[config.mk]
export PLATFORM = asap7
export DESIGN_NAME = io_timer
export DESIGN_NICKNAME = d
export VERILOG_FILES = /design/src/rtl/io_timer.sv
export SDC_FILE = /design/constraint.sdc
export NUM_CORES = 1
export LEC_CHECK = 0
export ABC_CLOCK_PERIOD_IN_PS = 210
export BUFFER_PORTS_ARGS = -buffer_cell BUFx2_ASAP7_75t_R
export CAP_MARGIN = 20
export CORE_UTILIZATION = 52
export CORNER = BC
export DETAILED_ROUTE_END_ITERATION = 10
export PLACE_DENSITY = 0.77
export SETUP_SLACK_MARGIN = 40.0
export SYNTH_ARGS = -nofsm -noshare
export SYNTH_HDL_FRONTEND = slang
export SYNTH_SLANG_ARGS = --single-unit
[constraint.sdc]
# times in ps, capacitances in fF
create_clock -name clk -period 210 [get_ports clk]
set_input_delay 52.5 -clock clk [delete_from_list [all_inputs] [get_ports clk]]
set_output_delay 52.5 -clock clk [all_outputs]
set_load 2 [all_outputs]
[src/rtl/io_timer.sv]
// RRIOT interval timer: 8-bit down-counter behind a 1/8/64/1024 prescaler.
// Owns bus offsets with A[2]=1 and drives the active-low irq_n line.
module io_timer (
  input  logic       clk,
  input  logic       rst,
  input  logic       enable,
  input  logic       we_n,
  input  logic [3:0] A,
  input  logic [7:0] DI,
  output logic [7:0] DO,
  output logic       OE,
  output logic       irq_n
);

  logic [7:0] count_q, count_d;
  logic [9:0] pre_q, pre_d;
  logic [1:0] div_sel_q, div_sel_d;
  logic       irq_en_q, irq_en_d;
  logic       irq_flag_q, irq_flag_d;
  logic       fast_q, fast_d;
  logic [7:0] rd_data_q, rd_data_d;

  logic       sel;
  logic       wr;
  logic       rd_tmr;
  logic       rd_flg;
  logic [9:0] lim;
  logic       tick;
  logic       under;

  assign sel    = enable & A[2];
  assign wr     = sel & ~we_n;
  assign rd_tmr = sel & we_n & ~A[0];
  assign rd_flg = sel & we_n & A[0];

  always_comb begin
    lim = 10'd0;
    unique case (div_sel_q)
      2'b00: lim = 10'd0;
      2'b01: lim = 10'd7;
      2'b10: lim = 10'd63;
      2'b11: lim = 10'd1023;
      default: lim = 10'd0;
    endcase
  end

  assign tick  = fast_q | (pre_q == lim);
  assign under = tick & (count_q == 8'h00);

  always_comb begin
    count_d    = count_q;
    pre_d      = pre_q;
    div_sel_d  = div_sel_q;
    irq_en_d   = irq_en_q;
    irq_flag_d = irq_flag_q;
    fast_d     = fast_q;
    rd_data_d  = rd_data_q;

    if (wr) begin
      // A write restarts the timer and overrides any tick on this edge
      count_d    = DI;
      div_sel_d  = A[1:0];
      irq_en_d   = A[3];
      pre_d      = 10'd0;
      fast_d     = 1'b0;
      irq_flag_d = 1'b0;
    end else begin
      if (!fast_q) begin
        pre_d = tick ? 10'd0 : pre_q + 10'd1;
      end
      if (tick) begin
        count_d = count_q - 8'd1;
      end
      if (rd_tmr) begin
        rd_data_d  = count_q;
        irq_en_d   = A[3];
        irq_flag_d = 1'b0;
      end
      if (rd_flg) begin
        rd_data_d = {irq_flag_q, 7'b0};
      end
      // Underflow after the read clear so a coincident set wins
      if (under) begin
        irq_flag_d = 1'b1;
        fast_d     = 1'b1;
      end
    end
  end

  always_ff @(posedge clk or posedge rst) begin
    if (rst) begin
      count_q    <= 8'h00;
      pre_q      <= 10'd0;
      div_sel_q  <= 2'b00;
      irq_en_q   <= 1'b0;
      irq_flag_q <= 1'b0;
      fast_q     <= 1'b0;
      rd_data_q  <= 8'h00;
    end else begin
      count_q    <= count_d;
      pre_q      <= pre_d;
      div_sel_q  <= div_sel_d;
      irq_en_q   <= irq_en_d;
      irq_flag_q <= irq_flag_d;
      fast_q     <= fast_d;
      rd_data_q  <= rd_data_d;
    end
  end

  assign OE    = sel & we_n;
  assign DO    = OE ? rd_data_q : 8'h00;
  assign irq_n = ~(irq_flag_q & irq_en_q);

endmodule

==> reports/metrics.cfg, run 1 <==
[layout]
fillers = 243
antennaDiodeCount = 0
final_cells = 342
drive_gt1_frac = 0.4310
fin_nets = 305
postLayoutCoreUtil = 0.7619
syn2layout_area_growth_pct = 42.19
design_area_sq_um = 38.13

[setup_path]
cp.depth = 7
critical_path.max_stage_delay_ps = 49
rr_worst_depth = 7
crit_top_cell = BUFx3
crit_family = simple AND/OR/NAND/NOR gates
crit_path_end_kind = flip-flop
cp_max_fo = 6
path_cells = BUFx3 -> AND5x2 -> AOI21x1 -> BUFx3 -> OR3x4 -> AND2x4 -> OA21x2
crit_slowest_cell = DFFASRHQNx1
startpoint_type = flip-flop
required_ps = 245
worst-setup-path-type = reg -> reg
path_buf_inv = 2
arrival_ps = 229

[die]
start_util = 0.5358
dieArea_sq_um = 84.27
rows = 26
die_w_microns = 9.180
boundaryPins = 26
coreArea_sq_um = 50.04
die_h_microns = 9.180

[status]
status = finished, final reports clean

[synth]
postSynthCellCount = 188
ys_ff_latch = 31
avgSynthCellArea_sq_um = 0.1426
synth_top_area_cell = DFFASRHQNx1
ys_warn_count = 1
yosys.area.top_type_share = 0.4383
ys_seq_area_frac = 0.4383
ys_types = 32
netlist_area_sq_um = 26.81
synth_area_leaders = DFFASRHQNx1 (44%), OAI21x1 (7.0%), OR3x1 (5.9%), NAND2x1 (4.6%), AND3x1 (3.6%)

[sta]
rsz0062_at_grt = true
skew_ps = 3.268
slew_headroom = 0.7382
period_needed_ps = 193.8
post-route-period-util = 0.9228
max_freq_mhz = 5160
setup_viol = 0
worst_slack_ps = 16.21
slew_viol_final = 0
hold_viol = 0
hold_slack_ps = 25.65
max_slew.worst_pin.slew_ps = 83.77
fin_tns_setup_ps = 0

[place]
dp_slack_ps = 6.122
placed_area_sq_um = 33.84
dp_cells = 311
dp_hpwl_microns = 383.6
portBuffers = 25
place.gp.congestion = 0.5339

[cts]
cts_buffer_depth = 2
insertion_delay_ps = 38
cts_hold_buf = 0
root_buffer = BUFx2
path_clk_slew_ps = 23
cts_sinks = 31
cts_max_level = 2
cts_tree = built
cts_inserted_buffers = 5

[routing]
first_pass_iters = 2
wl_per_cell_microns = 1.591
drc_errors = 0
antenna_left = 0
wl_m3_microns = 278
viasPerCell = 6.193
drt-m2-wl_microns = 199
top_layer_used = M5
wirelength_microns = 544
vias = 2118
m4_wirelength_microns = 48
drt_iter0_markers = 29

[global_routing]
grt_pass1_vias = 2007
grt_max_degree = 32
overflow = 0
grt_pass1_wl_microns = 891
track_usage = 0.08092

[pwr]
vdd_ir_drop_max_mv = 4.585
finalPower_uw = 778.3
power.density_nw_per_um2 = 20410
p_leak_nw = 23.18

[worst_hold_path]
hold_class = in -> reg
hold_depth = 3

[job]
drv_cap = 0

## layout make-up
cell class	instances	area (sq um)	area share
inverter	17	0.8456	0.02218
sequential	31	11.75	0.3082
clock inverter	1	0.07290	0.001912
tap	52	1.516	0.03977
multi-input combinational	131	14.67	0.3847
clock buffer	7	0.7727	0.02027
timing repair buffer	72	7.144	0.1874
tie	31	1.356	0.03556
## routing by layer
layer | up-vias | GRT usage
M1 | 826 | -
M2 | 1154 | 0.1807
M3 | 121 | 0.1615
M4 | 17 | 0.02395
M5 | 0 | 0.02703
M6 | 0 | 0
M7 | - | 0
## worst reg2reg max path: cells and delay by family, from the launching register on
family,cells,stage delay [ps]
flip-flops,1,49
AO/OA/AOI/OAI,2,28
buffers and inverters,2,36
AND/OR/NAND/NOR,3,80
## cell usage after synthesis
library cell,number
AO21x1,10
BUFx4f,1
AND2x2,7
OAI22x1,1
BUFx2,7
AO22x1,3
OR4x1,3
AO221x1,1
OAI21x1,16
XNOR2x2,1
DFFASRHQNx1,31
AOI21x1,4
INVx1,16
OR3x1,18
AO31x2,2
TIEHIx1,1
OR5x1,2
OA21x2,9
AND4x2,1
NAND3x1,1
AND3x1,11
NOR3x1,3
NAND2x1,14
OR2x2,5
OA222x2,1
OR3x4,1
NOR2x1,10
AND5x1,2
XOR2x2,2
INVx2,1
OR4x2,1
OA211x2,2
## cells by family (layout without fill, tap and decap cells)
family	Yosys count	after routing	share of synthesized area
other cells	1	31	0.001631
compound gates	49	49	0.2121
xor+xnor	3	3	0.01794
simple gates	79	79	0.2784
flops	31	31	0.4383
buf+inv	25	97	0.05166
## cell usage in the layout (no fill, tap or decap), types with 3 or more instances in the layout
master and count:
BUFx2 17, INVx1 15, DFFASRHQNx1 31, AND2x2 5, AND3x1 11, BUFx12f 4, TIEHIx1 31, NOR2x1 3
NOR2x2 7, OA21x2 9, AO21x1 10, AO22x1 3, OR3x1 17, OR4x1 3, AOI21x1 4, NAND2x1 13
BUFx3 50, NOR3x1 3, OR2x2 4, OAI21x1 16, BUFx6f 5
## state kept, by name, indices dropped and copies added (netlist names)
signal,count
irq_en_q,1
pre_q,10
fast_q,1
count_q,8
irq_flag_q,1
div_sel_q,2
rd_data_q,8
## final timing paths
kind	end	slack [ps]	start
min in group asynchronous	pre_q[7]	32	rst
max in group asynchronous	div_sel_q[0]	151	rst
hold reg to reg	rd_data_q[1]	43	rd_data_q[1]
setup / recovery	pre_q[9]	16	div_sel_q[1]
setup reg to reg	pre_q[9]	16	div_sel_q[1]
hold / removal	count_q[4]	26	DI[4]
## where the power goes
group / leakage (nW) / internal (mW) / switching, mW
Clock: 0.647 / 0.0879 / 0.0807
Sequential: 3.44 / 0.246 / 0.0553
Combinational: 19.1 / 0.166 / 0.142
Total: 23.2 / 0.500 / 0.278
## timing repair
item / in CTS / in global routing
gates resized for setup: 29 / 7
pin swaps: 20 / 15
hold endpoints to repair: 0 / 0
setup endpoints to repair: 28 / 29
setup buffers: 18 / 5
No activity file was read; power rests on OpenSTA's default activity.
==> run 2, diff against run 1 <==
- BUFFER_PORTS_ARGS: -buffer_cell BUFx2_ASAP7_75t_R -> -buffer_cell BUFx3_ASAP7_75t_R
- CTS_CLUSTER_DIAMETER: default -> 8
==> reports/metrics.cfg, run 2 (synthesized netlist as in run 1, its figures left out) <==
[layout]
antennaDiodeCount = 0  ; unchanged
drive_gt1_frac = 0.4093  ; was 0.4310
largest-register = pre_q  ; unchanged
final_cells = 333  ; was 342
multi_input_area_sq_um = 14.49  ; was 14.67 sq um
postLayoutCoreUtil = 0.7424  ; was 0.7619
final_common_cell = BUFx3  ; unchanged
reg.largest.list = pre_q (10), count_q (8), rd_data_q (8)  ; unchanged
design_area_sq_um = 37.15  ; was 38.13 sq um
fillers = 257  ; was 243
syn2layout_area_growth_pct = 38.55  ; was 42.19%
largest_register_ffs = 10  ; unchanged
regArea_sq_um = 11.75  ; unchanged
fin_nets = 296  ; was 305
layout_common_cells = BUFx3 (55), DFFASRHQNx1 (31), TIEHIx1 (31)  ; was BUFx3 (50), DFFASRHQNx1 (31), TIEHIx1 (31)

[cts]
cts_tree = built  ; unchanged
cts_sinks = 31  ; unchanged
root_buffer = BUFx2  ; unchanged
cts_max_level = 2  ; unchanged
cts_hold_buf = 0  ; unchanged
cts_inserted_buffers = 5  ; unchanged
path_clk_slew_ps = 21  ; was 23 ps
insertion_delay_ps = 37  ; was 38 ps
cts_buffer_depth = 2  ; unchanged

[die]
start_util = 0.5358  ; unchanged
boundaryPins = 26  ; unchanged
rows = 26  ; unchanged
coreArea_sq_um = 50.04  ; unchanged
dieArea_sq_um = 84.27  ; unchanged
die_w_microns = 9.180  ; unchanged
die_h_microns = 9.180  ; unchanged

[pwr]
combPwrFrac = 0.409  ; was 0.396
finalPower_uw = 763.4  ; was 778.3 uW
swShare = 0.3570  ; was 0.3575
power.density_nw_per_um2 = 20550  ; was 20410 nW/um^2
netSwitchingPower_uw = 272.5  ; was 278.2 uW
pwr-share-clk = 0.198  ; was 0.217
p_leak_nw = 22.12  ; was 23.18 nW
vdd_ir_drop_max_mv = 4.137  ; was 4.585 mV
p_int_uw = 490.8  ; was 500.0 uW
seqPwrFrac = 0.393  ; was 0.387

[sta]
max_freq_mhz = 5004  ; was 5160 MHz
hold_viol = 0  ; unchanged
setup_viol = 0  ; unchanged
worst_slack_ps = 10.15  ; was 16.21 ps
max_slew.worst_pin.slew_ps = 73.38  ; was 83.77 ps
slew_viol_final = 0  ; unchanged
slew_headroom = 0.7707  ; was 0.7382
rsz0062_at_grt = true  ; unchanged
period_needed_ps = 199.8  ; was 193.8 ps
hold_slack_ps = 25.93  ; was 25.65 ps
skew_ps = 2.648  ; was 3.268 ps
fin_tns_setup_ps = 0  ; unchanged
post-route-period-util = 0.9516  ; was 0.9228

[job]
drv_cap = 0  ; unchanged

[setup_path]
path_buf_inv = 0  ; was 2
cp_max_fo = 6  ; unchanged
critical_path.max_stage_delay_ps = 51  ; was 49 ps
crit_slowest_cell = DFFASRHQNx1  ; unchanged
required_ps = 233  ; was 245 ps
crit_family = simple AND/OR/NAND/NOR gates  ; unchanged
startpoint_type = flip-flop  ; unchanged
path_cells = OR2x2 -> AND5x2 -> OAI22x1 -> OA21x2 -> OR4x2 -> OAI21x1  ; was BUFx3 -> AND5x2 -> AOI21x1 -> BUFx3 -> OR3x4 -> AND2x4 -> OA21x2
arrival_ps = 223  ; was 229 ps
crit_path_end_kind = flip-flop  ; unchanged
worst-setup-path-type = reg -> reg  ; unchanged

[worst_hold_path]
hold_class = in -> reg  ; unchanged

[global_routing]
grt_max_degree = 32  ; unchanged
grt_pass1_wl_microns = 869  ; was 891 microns
grt_pass1_vias = 1970  ; was 2007
track_usage = 0.07937  ; was 0.08092
overflow = 0  ; unchanged

[place]
placed_area_sq_um = 33.85  ; was 33.84 sq um
place.gp.congestion = 0.5364  ; was 0.5339
dp_cells = 307  ; was 311
portBuffers = 25  ; unchanged
dp_hpwl_microns = 391.5  ; was 383.6 microns
dp_slack_ps = 7.760  ; was 6.122 ps

[status]
status = finished, final reports clean  ; unchanged

[routing]
viasPerCell = 6.444  ; was 6.193
drc_errors = 0  ; unchanged
drt_iter0_markers = 23  ; was 29
vias = 2146  ; was 2118
wirelength_microns = 538  ; was 544 microns
first_pass_iters = 2  ; unchanged
antenna_left = 0  ; unchanged
wl_per_cell_microns = 1.616  ; was 1.591 microns

[run 2: cell types whose count changed in the layout (fill, tap and decap cells not counted)]
cell / before / now
BUFx3: 50 / 55
BUFx4f: 1 / 0
INVx3: 2 / 1
BUFx8: 1 / 0
BUFx6f: 5 / 4
AND5x2: 2 / 1
AND5x1: 0 / 1
BUFx2: 17 / 7
[run 2: layout make-up]
type / instances / area share
Clock buffer: 8 / 0.02002
Inverter: 17 / 0.02276
Multi-Input combinational cell: 131 / 0.3901
Sequential cell: 31 / 0.3163
Tap cell: 52 / 0.04082
Tie cell: 31 / 0.03650
Timing Repair Buffer: 63 / 0.1735
[run 2: timing repair]
action	4_1_cts	5_1_grt
hold endpoints to repair	0	0
setup buffers	14	4
pin swaps	18	9
gates resized for setup	17	1
endpoints found under the setup margin	29	28
[run 2: worst paths after layout]
kind                               from            to  slack [ps]  cells after the start
max in group asynchronous           rst      irq_en_q         155                      3
min reg2reg                rd_data_q[6]  rd_data_q[6]          43                      1
max                        div_sel_q[1]        fast_q          10                      6
min in group asynchronous           rst      pre_q[7]          35                      3
min                               DI[4]    count_q[4]          26                      3
max reg2reg                div_sel_q[1]        fast_q          10                      6
[run 2: power by group through the flow]
stage	Clock (mW)	Combinational, mW	Sequential (mW)
after global placement	0	0.245	0.313
after detailed placement	0	0.248	0.315
after floorplan	0	0.193	0.311
after CTS	0.152	0.293	0.301
after global routing	0.159	0.322	0.302
final	0.151	0.312	0.300
[run 2: routing by layer]
metal,up-vias,track usage,wire [microns]
M2,1198,0.1721,193
M3,120,0.1593,279
M4,20,0.02155,44
M6,0,0,0
M1,808,-,-
M7,-,0,0
M5,0,0.03353,20
[run 2: tightest hold or removal path, stage by stage]
cell and delay (ps):
BUFx3 10, NOR2x1 8, OAI21x1 6
